### config.mk
export PLATFORM = asap7
export DESIGN_NAME = c_add_accum_win
export DESIGN_NICKNAME = d
export VERILOG_FILES = /design/src/rtl/c_add_accum_win_pkg.sv /design/src/rtl/c_add_accum_win_nto1.sv /design/src/rtl/c_add_accum_win.sv
export SDC_FILE = /design/constraint.sdc
export NUM_CORES = 1
export LEC_CHECK = 0
export ABC_AREA = 0
export BUFFER_PORTS_ARGS = -buffer_cell BUFx3_ASAP7_75t_R
export CAP_MARGIN = 10
export CORE_ASPECT_RATIO = 1.5
export CORE_MARGIN = 1
export CORE_UTILIZATION = 63
export CORNER = BC
export CTS_CLUSTER_DIAMETER = 30
export DETAILED_ROUTE_END_ITERATION = 6
export PLACE_DENSITY = 0.93
export RECOVER_POWER = 25
export SLEW_MARGIN = 20
export SYNTH_ARGS = -nofsm -noshare
export SYNTH_HDL_FRONTEND = slang
export SYNTH_HIERARCHICAL = 1
export SYNTH_MINIMUM_KEEP_SIZE = 0
export SYNTH_SLANG_ARGS = --single-unit
### constraint.sdc
# times in ps, capacitances in fF
create_clock -name clk -period 990 [get_ports clk]
set_input_delay 198 -clock clk [delete_from_list [all_inputs] [get_ports clk]]
set_output_delay 198 -clock clk [all_outputs]
set_load 0.5 [all_outputs]
### src/rtl/c_add_accum_win_pkg.sv
// Shared state encoding and helper functions for the windowed accumulator.
package c_add_accum_win_pkg;

  typedef enum logic [1:0] {
    ST_IDLE  = 2'd0,
    ST_ACCUM = 2'd1,
    ST_HOLD  = 2'd2
  } state_e;

  // Ceiling of log2; clogb(1) = 0, clogb(2) = 1, clogb(5) = 3.
  function automatic int clogb(input int value);
    int result_v;
    result_v = 0;
    for (int i = 0; i < 31; i++) begin
      result_v = ((32'sd1 <<< i) < value) ? (i + 1) : result_v;
    end
    return result_v;
  endfunction

endpackage

### src/rtl/c_add_accum_win_nto1.sv
// Combinational unsigned sum of num_ports width-bit fields packed in data_in.
import c_add_accum_win_pkg::*;

module c_add_accum_win_nto1 #(
  parameter int width     = 1,
  parameter int num_ports = 2,
  parameter int sum_width = width + clogb(num_ports)
) (
  input  logic [width*num_ports-1:0] data_in,
  output logic [sum_width-1:0]       sum
);

  // Add every field, each zero-extended to the full sum width.
  always_comb begin
    sum = '0;
    for (int i = 0; i < num_ports; i++) begin
      sum = sum + sum_width'(data_in[i*width +: width]);
    end
  end

endmodule

### src/rtl/c_add_accum_win.sv
// Windowed accumulator: sums num_ports fields per cycle over a programmable window.
// Define C_ADD_ACCUM_WIN_SAT_EN for a saturating accumulator with sticky sat flag.
import c_add_accum_win_pkg::*;

module c_add_accum_win #(
  parameter int width        = 1,
  parameter int num_ports    = 2,
  parameter int window_width = 8,
  parameter int acc_width    = 16
) (
  input  logic                       clk,
  input  logic                       reset,
  input  logic                       start,
  input  logic [window_width-1:0]    window_len,
  input  logic [width*num_ports-1:0] data_in,
  output logic                       busy,
  output logic [acc_width-1:0]       result,
  output logic                       result_valid,
  input  logic                       result_ack,
  output logic                       sat
);

  localparam int sum_width = width + clogb(num_ports);
  localparam int cnt_width = clogb((32'sd1 <<< window_width) + 32'sd1);

  state_e                 state_r, state_nxt_s;
  logic                   load_s, step_s, done_s, clamp_s;
  logic [sum_width-1:0]   sum_s;
  logic [acc_width-1:0]   acc_r, acc_nxt_s, result_r;
  logic [cnt_width-1:0]   cnt_r, len_r, cnt_inc_s, len_load_s;
  logic                   busy_r, result_valid_r, sat_r;

  c_add_accum_win_nto1 #(
    .width     (width),
    .num_ports (num_ports)
  ) u_sum (
    .data_in (data_in),
    .sum     (sum_s)
  );

  assign cnt_inc_s  = cnt_r + cnt_width'(1);
  // A zero length selects the full 2^window_width window.
  assign len_load_s = (window_len == '0) ? (cnt_width'(1) << window_width)
                                         : cnt_width'(window_len);

  // Next accumulator value: clamp or wrap depending on build.
  always_comb begin
`ifdef C_ADD_ACCUM_WIN_SAT_EN
    logic [acc_width:0] wide_s;
    wide_s    = {1'b0, acc_r} + (acc_width+1)'(sum_s);
    clamp_s   = wide_s[acc_width];
    acc_nxt_s = clamp_s ? {acc_width{1'b1}} : wide_s[acc_width-1:0];
`else
    clamp_s   = 1'b0;
    acc_nxt_s = acc_r + acc_width'(sum_s);
`endif
  end

  // FSM state register.
  always_ff @(posedge clk or negedge reset) begin
    if (!reset) begin
      state_r <= ST_IDLE;
    end else begin
      state_r <= state_nxt_s;
    end
  end

  // FSM next-state and datapath strobes.
  always_comb begin
    state_nxt_s = state_r;
    load_s      = 1'b0;
    step_s      = 1'b0;
    done_s      = 1'b0;
    case (state_r)
      ST_IDLE: begin
        if (start) begin
          load_s      = 1'b1;
          state_nxt_s = ST_ACCUM;
        end else begin
          state_nxt_s = ST_IDLE;
        end
      end
      ST_ACCUM: begin
        step_s = 1'b1;
        if (cnt_inc_s == len_r) begin
          done_s      = 1'b1;
          state_nxt_s = ST_HOLD;
        end else begin
          state_nxt_s = ST_ACCUM;
        end
      end
      ST_HOLD: begin
        if (result_ack && start) begin
          load_s      = 1'b1;
          state_nxt_s = ST_ACCUM;
        end else if (result_ack) begin
          state_nxt_s = ST_IDLE;
        end else begin
          state_nxt_s = ST_HOLD;
        end
      end
      default: begin
        state_nxt_s = ST_IDLE;
      end
    endcase
  end

  // Counter, accumulator and registered outputs.
  always_ff @(posedge clk or negedge reset) begin
    if (!reset) begin
      acc_r          <= '0;
      cnt_r          <= '0;
      len_r          <= '0;
      result_r       <= '0;
      sat_r          <= 1'b0;
      busy_r         <= 1'b0;
      result_valid_r <= 1'b0;
    end else begin
      if (load_s) begin
        acc_r <= '0;
        cnt_r <= '0;
        len_r <= len_load_s;
        sat_r <= 1'b0;
      end else if (step_s) begin
        acc_r <= acc_nxt_s;
        cnt_r <= cnt_inc_s;
        sat_r <= sat_r | clamp_s;
      end
      // The final sample lands in result on the same edge it is summed.
      if (done_s) begin
        result_r <= acc_nxt_s;
      end
      busy_r         <= (state_nxt_s != ST_IDLE);
      result_valid_r <= (state_nxt_s == ST_HOLD);
    end
  end

  assign busy         = busy_r;
  assign result       = result_r;
  assign result_valid = result_valid_r;
  assign sat          = sat_r;

endmodule

### asap7_excerpts/config.mk
# Excerpt of asap7/config.mk
# A value set with ?= is a default, which the design's own settings replace.
export DONT_USE_CELLS          = *x1p*_ASAP7* *xp*_ASAP7*
export DONT_USE_CELLS          += SDF* ICG*
export MIN_ROUTING_LAYER       ?= M2
export MIN_CLK_ROUTING_LAYER   ?= M4
export MAX_ROUTING_LAYER       ?= M7
### asap7_excerpts/tech.lef
# Excerpt of asap7/lef/asap7_tech_1x_201209.lef
LAYER M2
  TYPE ROUTING ;
  DIRECTION HORIZONTAL ;
  WIDTH 0.018 ;
  PITCH 0.045 0.036 ;
END M2
LAYER M3
  TYPE ROUTING ;
  DIRECTION VERTICAL ;
  PITCH 0.036 ;
  WIDTH 0.018 ;
END M3
LAYER M4
  TYPE ROUTING ;
  DIRECTION HORIZONTAL ;
  PITCH 0.048 ;
  WIDTH 0.024 ;
END M4
LAYER M5
  TYPE ROUTING ;
  DIRECTION VERTICAL ;
  PITCH 0.048 ;
  WIDTH 0.024 ;
END M5
LAYER M6
  TYPE ROUTING ;
  DIRECTION HORIZONTAL ;
  PITCH 0.064 ;
  WIDTH 0.032 ;
END M6
LAYER M7
  TYPE ROUTING ;
  DIRECTION VERTICAL ;
  PITCH 0.064 ;
  WIDTH 0.032 ;
  TYPE ROUTING ;
  DIRECTION VERTICAL ;
END M7
# Excerpt of asap7/lef/asap7sc7p5t_28_R_1x_220121a.lef
SITE asap7sc7p5t
  CLASS CORE ;
  SIZE 0.054 BY 0.270 ;
END asap7sc7p5t
### asap7_excerpts/setRC.tcl
# Excerpt of asap7/setRC.tcl
# kohm/um and fF/um, for estimates until the routed wires are extracted.
set_layer_rc -layer M2 -resistance 4.62311E-02 -capacitance 1.84542E-01
set_layer_rc -layer M3 -resistance 3.63251E-02 -capacitance 1.53955E-01
set_layer_rc -layer M4 -resistance 2.03083E-02 -capacitance 1.89434E-01
set_layer_rc -layer M5 -resistance 1.93005E-02 -capacitance 1.71593E-01
set_layer_rc -layer M6 -resistance 1.18619E-02 -capacitance 1.76146E-01
set_layer_rc -layer M7 -resistance 1.25311E-02 -capacitance 1.47030E-01
set_wire_rc -signal -resistance 3.23151E-02 -capacitance 1.73323E-01
set_wire_rc -clock -resistance 5.13971E-02 -capacitance 1.44549E-01
### asap7_excerpts/cells.lib
/* An excerpt, not the whole library; the values are those that the flow read. Cells: for some kinds
   of gate, the type with the most instances after synthesis of run 1. Some cells of the worst setup
   path after layout of run 1 are included. Delay tables are given for some arcs of that path. All
   files have the units and conditions of the first. Other cells, attributes and tables are omitted.
   */
/* asap7/lib/NLDM/asap7sc7p5t_AO_RVT_FF_nldm_211120.lib.gz */
library (asap7sc7p5t_AO_RVT_FF_nldm_211120) {
  delay_model : table_lookup;
  capacitive_load_unit (1,ff);
  leakage_power_unit : "1pW";
  time_unit : "1ps";
  voltage_unit : "1V";
  input_threshold_pct_fall : 50;
  input_threshold_pct_rise : 50;
  nom_temperature : 0;
  nom_voltage : 0.77;
  output_threshold_pct_fall : 50;
  output_threshold_pct_rise : 50;
  slew_lower_threshold_pct_fall : 10;
  slew_lower_threshold_pct_rise : 10;
  slew_upper_threshold_pct_fall : 90;
  slew_upper_threshold_pct_rise : 90;
  operating_conditions (PVT_0P77V_0C) {
    process : 1;
    temperature : 0;
    voltage : 0.77;
  }
  lu_table_template (delay_template_7x7_x1) {
    variable_1 : input_net_transition;
    variable_2 : total_output_net_capacitance;
  }
  cell (AO21x1_ASAP7_75t_R) {
    area : 0.08748;
    leakage_power () {
      value : 82.0151;
    }
    pin (Y) {
      direction : output;
      function : "(A1 * A2) + (B)";
      max_capacitance : 46.08;
    }
    pin (A1) {
      direction : input;
      capacitance : 0.620008;
    }
    pin (A2) {
      direction : input;
      capacitance : 0.634173;
    }
    pin (B) {
      direction : input;
      capacitance : 0.634463;
    }
  }
  cell (AOI21x1_ASAP7_75t_R) {
    area : 0.11664;
    pin (Y) {
      direction : output;
      function : "(!A1 * !B) + (!A2 * !B)";
      max_capacitance : 23.04;
      timing () {
        related_pin : "A2";
        timing_sense : negative_unate;
        timing_type : combinational;
        cell_rise (delay_template_7x7_x1) {
          index_1 ("5, 10, 20, 40, 80, 160, 320");
          index_2 ("0.36, 0.72, 1.44, 2.88, 5.76, 11.52, 23.04");
          values ( \
            "6.61904, 7.57595, 9.43794, 13.1391, 20.4504, 35.0378, 64.2007", \
            "7.76555, 8.77546, 10.6628, 14.3608, 21.6687, 36.3202, 65.4578", \
            "9.39493, 10.5845, 12.7651, 16.7629, 24.143, 38.7732, 67.8957", \
            "11.7534, 13.1869, 15.8286, 20.4805, 28.7235, 43.594, 72.5818", \
            "15.2158, 17.0023, 20.3459, 26.1667, 36.0269, 52.7429, 82.5106", \
            "20.6427, 22.9044, 27.1395, 34.3163, 46.5634, 66.3428, 100.886", \
            "29.273, 32.1719, 37.6842, 47.0505, 62.379, 87.3435, 128.041" \
          );
        }
      }
    }
    pin (A1) {
      direction : input;
      capacitance : 1.23979;
    }
    pin (A2) {
      direction : input;
      capacitance : 1.08977;
    }
    pin (B) {
      direction : input;
      capacitance : 1.24162;
    }
  }
}
/* asap7/lib/NLDM/asap7sc7p5t_INVBUF_RVT_FF_nldm_220122.lib.gz */
library (asap7sc7p5t_INVBUF_RVT_FF_nldm_211120) {
  cell (INVx1_ASAP7_75t_R) {
    area : 0.04374;
    leakage_power () {
      value : 32.6162;
    }
    pin (Y) {
      direction : output;
      function : "!A";
      max_capacitance : 46.08;
    }
    pin (A) {
      direction : input;
      capacitance : 0.683716;
    }
  }
}
/* asap7/lib/NLDM/asap7sc7p5t_OA_RVT_FF_nldm_211120.lib.gz */
library (asap7sc7p5t_OA_RVT_FF_nldm_211120) {
  cell (OA21x2_ASAP7_75t_R) {
    area : 0.10206;
    leakage_power () {
      value : 118.393;
    }
    pin (Y) {
      direction : output;
      function : "(A1 * B) + (A2 * B)";
      max_capacitance : 92.16;
    }
    pin (A1) {
      direction : input;
      capacitance : 0.618357;
    }
    pin (A2) {
      direction : input;
      capacitance : 0.64849;
    }
    pin (B) {
      direction : input;
      capacitance : 0.636321;
    }
  }
}
/* asap7/lib/NLDM/asap7sc7p5t_SIMPLE_RVT_FF_nldm_211120.lib.gz */
library (asap7sc7p5t_SIMPLE_RVT_FF_nldm_250407) {
  lu_table_template (delay_template_7x7) {
    variable_1 : input_net_transition;
    variable_2 : total_output_net_capacitance;
  }
  cell (OR3x1_ASAP7_75t_R) {
    area : 0.08748;
    cell_leakage_power : 72.8067;
    leakage_power () {
      value : 72.8067;
    }
    pin (Y) {
      direction : output;
      function : "(A) + (B) + (C)";
      max_capacitance : 46.08;
    }
    pin (A) {
      direction : input;
      capacitance : 0.653695;
    }
    pin (B) {
      direction : input;
      capacitance : 0.613187;
    }
    pin (C) {
      direction : input;
      capacitance : 0.646268;
    }
  }
  cell (OR4x1_ASAP7_75t_R) {
    area : 0.10206;
    pin (Y) {
      direction : output;
      function : "(A) + (B) + (C) + (D)";
      max_capacitance : 46.08;
      timing () {
        related_pin : "D";
        timing_sense : positive_unate;
        timing_type : combinational;
        cell_fall (delay_template_7x7) {
          index_1 ("5, 10, 20, 40, 80, 160, 320");
          index_2 ("0.72, 1.44, 2.88, 5.76, 11.52, 23.04, 46.08");
          values ( \
            "25.4774, 28.3551, 33.0621, 40.9857, 55.1036, 82.0395, 135.341", \
            "26.2724, 29.148, 33.85, 41.7729, 55.8902, 82.8226, 136.125", \
            "27.7786, 30.6621, 35.3639, 43.2724, 57.4055, 84.3501, 137.654", \
            "30.1552, 33.0999, 37.8695, 45.8455, 59.9948, 86.9274, 140.229", \
            "33.5614, 36.5843, 41.473, 49.6212, 63.9987, 91.0379, 144.367", \
            "39.403, 42.5948, 47.7187, 56.1561, 70.6351, 97.8213, 151.307", \
            "50.4451, 53.9127, 59.4377, 68.282, 83.3181, 110.779, 164.325" \
          );
        }
      }
    }
    pin (A) {
      direction : input;
      capacitance : 0.65693;
    }
    pin (B) {
      direction : input;
      capacitance : 0.613645;
    }
    pin (C) {
      direction : input;
      capacitance : 0.612334;
    }
    pin (D) {
      direction : input;
      capacitance : 0.630443;
    }
  }
}
/* asap7/lib/NLDM/asap7sc7p5t_SEQ_RVT_FF_nldm_220123.lib */
library (asap7sc7p5t_SEQ_RVT_FF_nldm_220123) {
  cell (DFFASRHQNx1_ASAP7_75t_R) {
    area : 0.37908;
    leakage_power () {
      value : 190.671;
    }
    pin (QN) {
      direction : output;
      function : "IQN";
      max_capacitance : 46.08;
    }
    pin (CLK) {
      direction : input;
      capacitance : 0.503152;
    }
    pin (D) {
      direction : input;
      capacitance : 0.623429;
    }
    pin (RESETN) {
      direction : input;
      capacitance : 0.802909;
    }
    pin (SETN) {
      direction : input;
      capacitance : 1.16446;
    }
    ff (IQN,IQNN) {
      clear : "!SETN";
      clocked_on : "CLK";
      next_state : "!D";
      preset : "!RESETN";
    }
  }
}
Word level (Yosys, flattened, before mapping)

Cells that the tools add are included.
W data, S select, Z words.

Bits in registers: 55
Input port bits: 14
Output and inout port bits: 19
Word-level logic and storage cells: 37

Add/subtract/negate cells: 3
Equal/unequal tests: 4
Muxes and demuxes: 17
Reductions and logical operators: 5

Operator list:

| cell                  | number |
|---|---|
| $mux W16              | 2 |
| $mux W9               | 3 |
| $add A16 B2 Y16       | 1 |
| $add A9 B1 Y9 const B | 1 |
| $eq A9 B9 Y1          | 1 |
| $logic_not A8 Y1      | 1 |
| $mux W1               | 7 |
| $mux W2               | 3 |
| $pmux W2 S3           | 1 |
| $eq A2 B2 Y1 const B  | 2 |
| $reduce_bool A2 Y1    | 2 |
| $add A1 B1 Y2         | 1 |
| $eq A2 B1 Y1 const B  | 1 |
| $logic_not A2 Y1      | 1 |
| $pmux W1 S2           | 1 |
| $logic_and A1 B1 Y1   | 1 |

Depth between registers and ports, before layout

Gate-level depths: netlist of run 1.

Word-level depth: 5
Mapped depth: 11

By module

Netlist of run 1, hierarchy kept.

By module, submodules not included:

| module               | times used | cells each | area an instance (µm²) |
|---|---|---|---|
| c_add_accum_win      | 1          | 317        | 45.694 |
| c_add_accum_win_nto1 | 1          | 2          | 0.262 |

Worst setup path after synthesis of run 1

OpenSTA, ideal clock, no wires.

Path kind: input to register
Start: in data_in[1]
End: reg result_r[15] (netlist: result[15])
Setup time: 14.9 ps
Data arrival time: 451.1 ps
Required time: 975.1 ps
Slack: 523.9 ps
Stages: 11
Path through: XOR2x1 > AND2x2 > FAx1 > BUFx2 > OR4x1 > BUFx2 > OR4x1 > OR4x1 > NOR2x1 > XNOR2x2 > AOI21x1

Longest elaborated chain between the ends: 2

RTL lines:

| what                 | RTL line                   | RTL |
|---|---|---|
| start, declared      | c_add_accum_win.sv:15      | `input logic [width*num_ports-1:0] data_in,` |
| $add A1 B1 Y2        | c_add_accum_win_nto1.sv:17 | `sum = sum + sum_width'(data_in[i*width +: width]);` |
| $add A16 B2 Y16      | c_add_accum_win.sv:55      | `acc_nxt_s = acc_r + acc_width'(sum_s);` |
| end signal, assigned | c_add_accum_win.sv:131     | `result_r <= acc_nxt_s;` |
| end, declared        | c_add_accum_win.sv:29      | `logic [acc_width-1:0] acc_r, acc_nxt_s, result_r;` |

No other way between the ends.
A chain may end at the register's enable or synchronous reset.

Worst setup path after layout of run 1

Start: in data_in[1]
End: reg result_r[15] (netlist: result[15])

Longest elaborated chain between the ends: 2

RTL lines:

| what            | RTL line                   | RTL |
|---|---|---|
| $add A1 B1 Y2   | c_add_accum_win_nto1.sv:17 |  |
| net sum_s[0]    | c_add_accum_win.sv:28      | `logic [sum_width-1:0] sum_s;` |
| $add A16 B2 Y16 | c_add_accum_win.sv:55      |  |

The timed path passes the listed nets, and every way through them passes these cells.

Cells and area after synthesis of run 1, for the excerpt's cell types

Cells by type:

| cell             | number | area of all instances (µm²) |
|---|---|---|
| DFFASRHQNx1      | 53     | 20.091 |
| INVx1            | 36     | 1.575 |
| AO21x1           | 31     | 2.712 |
| OA21x2           | 30     | 3.062 |
| OR3x1            | 20     | 1.750 |
| OR4x1            | 10     | 1.021 |
| AOI21x1          | 5      | 0.583 |
| other types (28) | 134    | 15.163 |
| all cells        | 319    | 45.956 |

Worst setup path after layout of run 1, arc by arc

Loads are pin plus wire capacitance. Wire resistance can move a delay away from a plain table lookup.

Path kind: input to register
Arrival at the input port: 198.0 ps

Arc by arc:

| cell    | timing arc | edges      | input wire delay (ps) | input slew (ps) | load (fF) | cell delay (ps) | arrival at the output (ps) |
|---|---|---|---|---|---|---|---|
| BUFx3   | A->Y       | rise->rise | 0.0                   | 0.1             | 2.39      | 11.2            | 209.2 |
| XOR2x1  | B->Y       | rise->rise | 0.1                   | 8.1             | 3.91      | 22.3            | 231.7 |
| AND2x2  | B->Y       | rise->rise | 0.4                   | 28.6            | 1.69      | 20.6            | 252.7 |
| FAx1    | CI->CON    | rise->fall | 0.1                   | 9.6             | 5.67      | 32.5            | 285.3 |
| OR4x1   | D->Y       | fall->fall | 0.6                   | 62.0            | 6.38      | 49.3            | 335.2 |
| OR4x1   | C->Y       | fall->fall | 0.2                   | 39.5            | 5.50      | 45.1            | 380.5 |
| OR4x1   | D->Y       | fall->fall | 0.8                   | 35.4            | 4.29      | 41.0            | 422.3 |
| NOR2x1  | B->Y       | fall->rise | 0.3                   | 29.4            | 3.12      | 19.1            | 441.7 |
| XNOR2x2 | B->Y       | rise->fall | 0.2                   | 26.2            | 1.28      | 28.2            | 470.1 |
| AOI21x1 | A2->Y      | fall->rise | 0.1                   | 8.2             | 0.74      | 8.4             | 478.6 |

Data arrival time: 478.6 ps
Required time: 1019.2 ps
Slack: 540.6 ps

==> impl_metrics.py, run 1 <==
metrics = {
    "placed_design": {
        "dp_slack_ps": 497,
        "dpl_cell_area_sq_um": 51.0,
        "dp_hpwl_microns": 548,
        "port_buffers": 31,
        "place.gp.congestion": 0.535,
    },
    "timing": {
        "finalCritPeriodShare_pct": 45.4,
        "setup_viol": 0,
        "finalHoldViolations": 0,
        "rsz0062_at_grt": "no",
        "fmax_mhz": 2230,
        "fin_crit_ps": 449,
        "whs_ps": 39.2,
        "fin_setup_tns_ps": 0,
        "max-slew-margin-rel_pct": 36.4,
        "setup_ws_ps": 541,
        "finClkSkew_ps": 4.25,
        "tightest_slew_ps": 203,
        "slew_viol_final": 0,
    },
    "clocking": {
        "cts_setup_buffers": 0,
        "cts_buffers": 5,
        "htreeDepth": 2,
        "clkLatencyLatePin_ps": 43,
        "clockRootBuffer": "BUFx2",
        "ctsResizeCount": 0,
        "cts_buffer_depth": 2,
        "cts_sinks": 53,
        "ctsHoldBuffers": 0,
        "cts_tree": "done",
        "clk_pin_slew_ps": 34,
    },
    "worst_setup_path": {
        "worst-setup-path-type": "in -> reg",
        "start_kind": "primary input",
        "crit_arrival_ps": 479,
        "critPathMaxFanout": 8,
        "crit_required_ps": 1019,
        "r2r_cells": 6,
        "rr_startpoint": "cnt_r[0]$_DFFE_PN0P_",
        "regToRegSetupSlack_ps": 655,
        "crit_path_end_kind": "register",
        "rr_endpoint": "result[3]$_DFFE_PN0P_",
    },
    "floorplanning": {
        "rows": 38,
        "core_sq_um": 70.9,
        "die_x_microns": 8.97,
        "dieArea_sq_um": 112,
        "die_h_microns": 12.5,
        "ioPinCount": 33,
        "initial_core_util_pct": 64.8,
    },
    "power": {
        "seq_power_share_pct": 37.5,
        "p_per_area_nw_per_um2": 6840,
        "power.leakage_nw": 26.5,
        "p_sw_mw": 0.139,
        "p_int_mw": 0.216,
        "p_comb_share_pct": 49.0,
        "sw_frac_of_total_pct": 39.1,
        "power.total_mw": 0.355,
        "ir_drop_v": 0.00157,
        "p_clk_share_pct": 13.5,
    },
    "routing": {
        "firstDrtPassIters": 4,
        "ant_nets": 0,
        "wl_m2_microns": 245,
        "vias": 3061,
        "wl_per_cell_microns": 1.65,
        "wl_m4_microns": 64,
        "routed_wl_microns": 764,
        "vias_per_cell": 6.60,
        "route.top_layer_used": "M5",
        "drc_errors": 0,
        "dr_wl_m3_microns": 432,
        "first_iter_violations": 78,
    },
    "grt": {
        "grt_pass1_vias": 2954,
        "overflow": 0,
        "grt_start_max_net_pins": 54,
        "grt.total_usage_pct": 8.99,
        "grt_pass1_wl_mm": 1.29,
    },
    "synth": {
        "synth.distinct_cells": 35,
        "syn_area_sq_um": 46.0,
        "yosysSeqAreaShare_pct": 43.7,
        "yosysWarnings": 33,
        "synth.area.top_cells": "DFFASRHQNx1 44%, OA21x2 6.7%, OAI21x1 6.3%",
        "postSynthCellCount": 319,
        "synth_ff_type": "DFFASRHQNx1",
        "avgSynthCellArea_sq_um": 0.144,
        "yosysMostFrequentCell": "DFFASRHQNx1",
        "synth_top_area_cell": "DFFASRHQNx1",
        "ys_async_sr_fraction_pct": 100,
        "yosys.area.top_type_share_pct": 43.7,
        "synth_seq_cells": 53,
        "synthTopCellsByCount": "53 x DFFASRHQNx1, 36 x INVx1, 31 x AO21x1",
    },
    "min_path": {
        "hold_path_end": "result[5]$_DFFE_PN0P_",
        "hp-class": "reg -> reg",
        "hold-path-cell-count": 1,
        "hold_start": "result[5]$_DFFE_PN0P_",
    },
    "finish": {
        "n_fill_cell": 377,
        "drive_gt1_share_pct": 29.4,
        "finalNetCount": 402,
        "diodes": 0,
        "design_area_sq_um": 51.9,
        "areaGrowthSynthToFinish_pct": 13.0,
    },
    "run": {
        "drv_cap": 0,
    },
    "run_status": {
        "status": "finished, final reports clean",
    },
}
## worst max-delay path, cell delays in order
cell     delay (ps)
BUFx3            11
XOR2x1           22
AND2x2           21
FAx1             33
OR4x1            49
OR4x1            45
OR4x1            41
NOR2x1           19
XNOR2x2          28
AOI21x1           8
## power groups by stage
stage / logic, mW / clock network (mW) / registers (mW)
5_1_grt: 0.181 / 0.0505 / 0.135
2_1_floorplan: 0.180 / 0 / 0.121
3_5_place_dp: 0.173 / 0 / 0.135
4_1_cts: 0.174 / 0.0485 / 0.133
6_report: 0.174 / 0.0480 / 0.133
3_3_place_gp: 0.171 / 0 / 0.134
## layout by cell type (no fill, tap or decap), types with 5 or more instances in the layout
cell         synthesis  layout
XNOR2x2             11      11
AOI21x1              5       5
BUFx2               13       6
AND2x2               9       9
AND3x1              11      11
DFFASRHQNx1         53      53
OR3x1               20      20
OA21x2              30      30
INVx1               36      36
TIEHIx1              1      53
AO21x2               6       6
OAI21x1             25      25
AO21x1              31      31
OR4x1               10      10
BUFx3                4      30
NOR2x1              10      10
XOR2x2               9       9
## through the flow
stage,cells,utilization [%]
3_5_place_dp,456,71.9
6_report,464,73.3
2_1_floorplan,371,-
5_1_grt,464,73.3
4_1_cts,464,73.3
3_3_place_gp,456,71.9
## worst max path at each step
stage / end / startpoint / depth (start not counted)
4_1_cts: result[15]$_DFFE_PN0P_ / data_in[0] / 10
2_1_floorplan: result[15]$_DFFE_PN0P_ / data_in[1] / 11
6_report: result[15]$_DFFE_PN0P_ / data_in[1] / 10
3_3_place_gp: result[15]$_DFFE_PN0P_ / data_in[1] / 10
3_5_place_dp: result[15]$_DFFE_PN0P_ / data_in[0] / 10
5_1_grt: result[15]$_DFFE_PN0P_ / data_in[1] / 10
## cell families (layout without fill, tap and decap cells)
logic type / after synthesis / count (layout) / synth area share, %
compound gates: 105 / 105 / 23.7
xor+xnor: 23 / 23 / 8.12
fa+ha+maj: 1 / 1 / 0.444
buf+inv: 58 / 75 / 8.09
flops: 53 / 53 / 43.7
other cells: 2 / 54 / 0.190
simple gates: 77 / 77 / 15.8
## final cells by class
| cell class | instances | area, sq um | share of cell area, % |
|---|---|---|---|
| multi-input combinational | 206 | 22.1 | 42.5 |
| sequential | 53 | 20.1 | 38.7 |
| clock buffer | 8 | 0.948 | 1.82 |
| tie | 54 | 2.36 | 4.55 |
| timing repair buffer | 31 | 2.70 | 5.19 |
| tap | 76 | 2.22 | 4.27 |
| inverter | 36 | 1.57 | 3.03 |
## sequential cells by signal, indices dropped and copies added, names as in the netlist
signal,cells
acc_r,16
len_r,9
busy,1
result_valid,1
state_r,1
result,16
cnt_r,9
## routing by layer
metal | vias to the layer above | GRT usage (%)
M6 | 0 | 0
M4 | 23 | 2.37
M1 | 1158 | -
M7 | - | 0
M3 | 177 | 21.2
M5 | 0 | 2.58
M2 | 1703 | 17.2
Power figures use the tool's default switching activity.
==> run 2, diff against run 1 <==
CORE_UTILIZATION = 54   (was 63)
PLACE_DENSITY = 0.85   (was 0.93)
clock period = 370 ps   (was 990 ps; I/O delays follow)
==> impl_metrics.py, run 2 (same netlist as run 1, synthesis figures left out) <==
metrics = {
    "routing": {
        "wl_per_cell_microns": 1.62,
        "wl_m2_microns": 258,
        "first_iter_violations": 97,
        "drc_errors": 0,
        "vias_per_cell": 6.41,
        "wl_m4_microns": 55,
        "vias": 3046,
        "routed_wl_microns": 770,
        "firstDrtPassIters": 3,
        "dr_wl_m3_microns": 440,
        "ant_nets": 0,
    },
    "clocking": {
        "clkLatencyLatePin_ps": 45,
        "clockRootBuffer": "BUFx4",
        "cts_buffers": 5,
        "htreeDepth": 2,
        "cts_setup_buffers": 0,
        "cts_sinks": 53,
        "ctsHoldBuffers": 0,
        "cts_tree": "done",
        "ctsResizeCount": 0,
        "cts_buffer_depth": 2,
        "clk_pin_slew_ps": 23,
    },
    "timing": {
        "whs_ps": 38.6,
        "fmax_mhz": 3170,
        "slew_viol_final": 0,
        "finalCritPeriodShare_pct": 85.2,
        "finClkSkew_ps": 3.90,
        "max-slew-margin-rel_pct": 39.1,
        "rsz0062_at_grt": "no",
        "fin_crit_ps": 315,
        "tightest_slew_ps": 195,
        "fin_setup_tns_ps": 0,
        "finalHoldViolations": 0,
        "setup_viol": 0,
    },
    "finish": {
        "finalNetCount": 407,
        "layout_common_cells": "53 x DFFASRHQNx1, 53 x TIEHIx1, 36 x INVx1",
        "areaGrowthSynthToFinish_pct": 14.6,
        "n_fill_cell": 467,
        "diodes": 0,
        "drive_gt1_share_pct": 30.3,
    },
    "run_status": {
        "status": "finished, final reports clean",
    },
    "min_path": {
        "hold-path-cell-count": 1,
        "hp-class": "reg -> reg",
    },
    "worst_setup_path": {
        "crit_path_end_kind": "register",
        "worst-setup-path-type": "reg -> reg",
        "crit_family": "simple AND/OR/NAND/NOR gates",
        "critPathMaxFanout": 17,
        "cpPeakStageDelay_ps": 65,
        "r2r_cells": 6,
        "start_kind": "register",
        "cp_slowest_cell": "DFFASRHQNx1",
        "cp_num_buf_inv": 0,
        "crit_required_ps": 402,
        "crit_arrival_ps": 348,
        "regToRegSetupSlack_ps": 55,
        "crit_cells": 6,
        "crit_chain": "OR5x1 -> OR3x2 -> XNOR2x1 -> OR3x1 -> NOR2x2 -> OA21x2",
    },
    "power": {
        "power.total_mw": 0.972,
        "p_per_area_nw_per_um2": 18500,
        "ir_drop_v": 0.00585,
        "power.leakage_nw": 27.2,
    },
    "floorplanning": {
        "initial_core_util_pct": 55.3,
        "rows": 41,
        "dieArea_sq_um": 127,
        "core_sq_um": 83.1,
        "die_x_microns": 9.53,
        "die_h_microns": 13.3,
        "ioPinCount": 33,
    },
    "grt": {
        "overflow": 0,
        "grt_pass1_vias": 2977,
        "grt_pass1_wl_mm": 1.33,
        "grt_start_max_net_pins": 54,
        "grt.total_usage_pct": 7.94,
    },
    "placed_design": {
        "place.gp.congestion": 0.529,
        "dp_hpwl_microns": 554,
        "port_buffers": 31,
    },
    "run": {
        "drv_cap": 0,
    },
}
==> run 2: changes by cell type in the layout (fill, tap and decap cells not counted), sizes merged <==
cell,delta
BUF,+5
==> run 2: power breakdown <==
group,total [mW],internal [mW],switching [mW]
Sequential,0.352,0.273,0.0785
Clock,0.141,0.0724,0.0686
Combinational,0.480,0.254,0.226
Total,0.972,0.599,0.373
==> run 2: routing by layer <==
metal	share of wire (%)	track usage, %
M2	34	15.9
M3	57	18.2
M4	7.1	2.14
M5	1.9	2.16
M6	0	0
M7	0	0
==> run 2: stage by stage <==
step | setup slack [ps] | instances | area, sq um | util, %
final | 54.9 | 475 | 52.7 | 63.4
after global routing | 42.1 | 475 | 52.7 | 63.4
after CTS | 56.1 | 475 | 52.7 | 63.4
after detailed placement | 41.0 | 467 | 51.6 | 62.1
after global placement | 45.0 | 467 | 51.6 | 62.1
after floorplan | 27.9 | 371 | 48.2 | -
==> run 2: cell type report <==
type	count	area [sq um]	share of cell area (%)
clock buffer	8	1.05	1.99
inverter	36	1.57	2.99
multi-input combinational	206	22.1	41.9
sequential	53	20.1	38.2
tap	82	2.39	4.54
tie	54	2.36	4.49
timing repair buffer	36	3.13	5.95
==> run 2: final timing paths <==
kind / from / to
worst max-delay path: cnt_r[4]$_DFFE_PN0P_ / result[12]$_DFFE_PN0P_
worst min-delay path: result[5]$_DFFE_PN0P_ / result[5]$_DFFE_PN0P_
worst max register to register: cnt_r[4]$_DFFE_PN0P_ / result[12]$_DFFE_PN0P_
worst min register to register: result[5]$_DFFE_PN0P_ / result[5]$_DFFE_PN0P_
max in group asynchronous: reset / acc_r[15]$_DFFE_PN0P_
min in group asynchronous: reset / cnt_r[8]$_DFFE_PN0P_
==> run 3, diff against run 2 <==
CELL_PAD_IN_SITES_DETAIL_PLACEMENT = 0   (was unset)
CELL_PAD_IN_SITES_GLOBAL_PLACEMENT = 1   (was unset)
CORE_ASPECT_RATIO = 0.6   (was 1.5)
CORE_UTILIZATION = 44   (was 54)
==> impl_metrics.py, run 3 (same netlist as run 1, synthesis figures left out) <==
metrics = {
    "worst_setup_path": {
        "crit_path_end_kind": "register",
        "rr_endpoint": "result[3]$_DFFE_PN0P_",
        "rr_startpoint": "cnt_r[0]$_DFFE_PN0P_",
        "start_kind": "register",
        "r2r_cells": 6,
        "critPathMaxFanout": 17,
        "crit_required_ps": 401,
        "worst-setup-path-type": "reg -> reg",
        "crit_arrival_ps": 350,
        "regToRegSetupSlack_ps": 51,
    },
    "grt": {
        "overflow": 0,
        "grt_pass1_wl_mm": 1.33,
        "grt_pass1_vias": 2768,
        "grt_start_max_net_pins": 54,
        "grt.total_usage_pct": 6.84,
    },
    "timing": {
        "max-slew-margin-rel_pct": 37.8,
        "fin_setup_tns_ps": 0,
        "fmax_mhz": 3130,
        "setup_viol": 0,
        "finalCritPeriodShare_pct": 86.2,
        "rsz0062_at_grt": "no",
        "whs_ps": 38.4,
        "tightest_slew_ps": 199,
        "finClkSkew_ps": 3.39,
        "finalHoldViolations": 0,
        "slew_viol_final": 0,
        "fin_crit_ps": 319,
    },
    "min_path": {
        "hp-class": "reg -> reg",
        "hold_start": "result[5]$_DFFE_PN0P_",
        "hold_path_end": "result[5]$_DFFE_PN0P_",
        "hold-path-cell-count": 1,
    },
    "clocking": {
        "ctsHoldBuffers": 0,
        "cts_buffer_depth": 2,
        "htreeDepth": 2,
        "clkLatencyLatePin_ps": 45,
        "cts_buffers": 5,
        "cts_tree": "done",
        "clk_pin_slew_ps": 22,
        "cts_sinks": 53,
        "cts_setup_buffers": 0,
        "ctsResizeCount": 0,
        "clockRootBuffer": "BUFx4",
    },
    "power": {
        "sw_frac_of_total_pct": 38.5,
        "seq_power_share_pct": 36.6,
        "p_comb_share_pct": 48.5,
        "p_sw_mw": 0.375,
        "p_per_area_nw_per_um2": 18800,
        "ir_drop_v": 0.00437,
        "power.total_mw": 0.975,
        "p_clk_share_pct": 14.9,
        "p_int_mw": 0.600,
        "power.leakage_nw": 27.1,
    },
    "finish": {
        "diodes": 0,
        "areaGrowthSynthToFinish_pct": 13.0,
        "layout_common_cells": "53 x DFFASRHQNx1, 53 x TIEHIx1, 36 x INVx1",
        "finalNetCount": 406,
        "drive_gt1_share_pct": 30.1,
    },
    "routing": {
        "routed_wl_microns": 820,
        "vias": 3096,
        "ant_nets": 0,
        "wl_per_cell_microns": 1.82,
        "first_iter_violations": 115,
        "vias_per_cell": 6.88,
        "firstDrtPassIters": 4,
        "drc_errors": 0,
    },
    "placed_design": {
        "place.gp.congestion": 0.552,
        "dp_hpwl_microns": 573,
        "port_buffers": 31,
    },
    "floorplanning": {
        "rows": 29,
        "initial_core_util_pct": 44.7,
        "core_sq_um": 103,
        "die_h_microns": 9.92,
        "ioPinCount": 33,
        "die_x_microns": 15.2,
        "dieArea_sq_um": 151,
    },
    "run": {
        "drv_cap": 0,
    },
    "run_status": {
        "status": "finished, final reports clean",
    },
}
-- run 3: stage by stage --
step | instances | area [sq um] | setup WS (ps) | utilization (%)
final | 450 | 51.9 | 50.9 | 50.5
after global routing | 450 | 51.9 | 43.2 | 50.5
after CTS | 450 | 51.9 | 52.9 | 50.5
after detailed placement | 442 | 50.8 | 37.7 | 49.5
after global placement | 442 | 50.8 | 42.3 | 49.5
after floorplan | 371 | 48.2 | 27.9 | -
-- run 3: worst max-delay path by stage --
stage,slack [ps],cells after the start,end,start
after floorplan,28,11,result[15]$_DFFE_PN0P_,data_in[1]
after global placement,42,10,result[15]$_DFFE_PN0P_,data_in[1]
after detailed placement,38,10,result[15]$_DFFE_PN0P_,data_in[1]
after CTS,53,6,result[3]$_DFFE_PN0P_,cnt_r[0]$_DFFE_PN0P_
after global routing,43,6,result[3]$_DFFE_PN0P_,cnt_r[0]$_DFFE_PN0P_
final,51,6,result[3]$_DFFE_PN0P_,cnt_r[0]$_DFFE_PN0P_
-- run 3: critical path, stage by stage, from the launching register on --
cell and delay [ps]:
DFFASRHQNx1 69, OR5x1 48, OR3x2 35, XNOR2x1 19, OR3x1 55, NOR2x2 45
OA21x2 26
-- run 3: layout make-up --
class,count,area (sq um)
clock buffers,8,1.09
multi-input cells,206,22.1
tie cells,54,2.36
fillers,545,50.8
repair buffers,35,3.05
well taps,58,1.69
flip-flops and latches,53,20.1
inverters,36,1.57
-- run 3: per-layer routing --
layer | vias to the layer above | wire length, microns | GRT usage [%]
M1 | 1167 | - | -
M2 | 1719 | 359 | 18.0
M3 | 188 | 352 | 11.5
M4 | 22 | 89 | 2.51
M5 | 0 | 18 | 1.70
M6 | 0 | 0 | 0
M7 | - | 0 | 0
-- run 3: power groups by stage --
| stage | Combinational [mW] | Sequential, mW | Clock [mW] |
|---|---|---|---|
| 2_1_floorplan | 0.482 | 0.324 | 0 |
| 3_3_place_gp | 0.469 | 0.362 | 0 |
| 3_5_place_dp | 0.474 | 0.362 | 0 |
| 4_1_cts | 0.474 | 0.357 | 0.147 |
| 5_1_grt | 0.495 | 0.362 | 0.153 |
| 6_report | 0.473 | 0.357 | 0.145 |
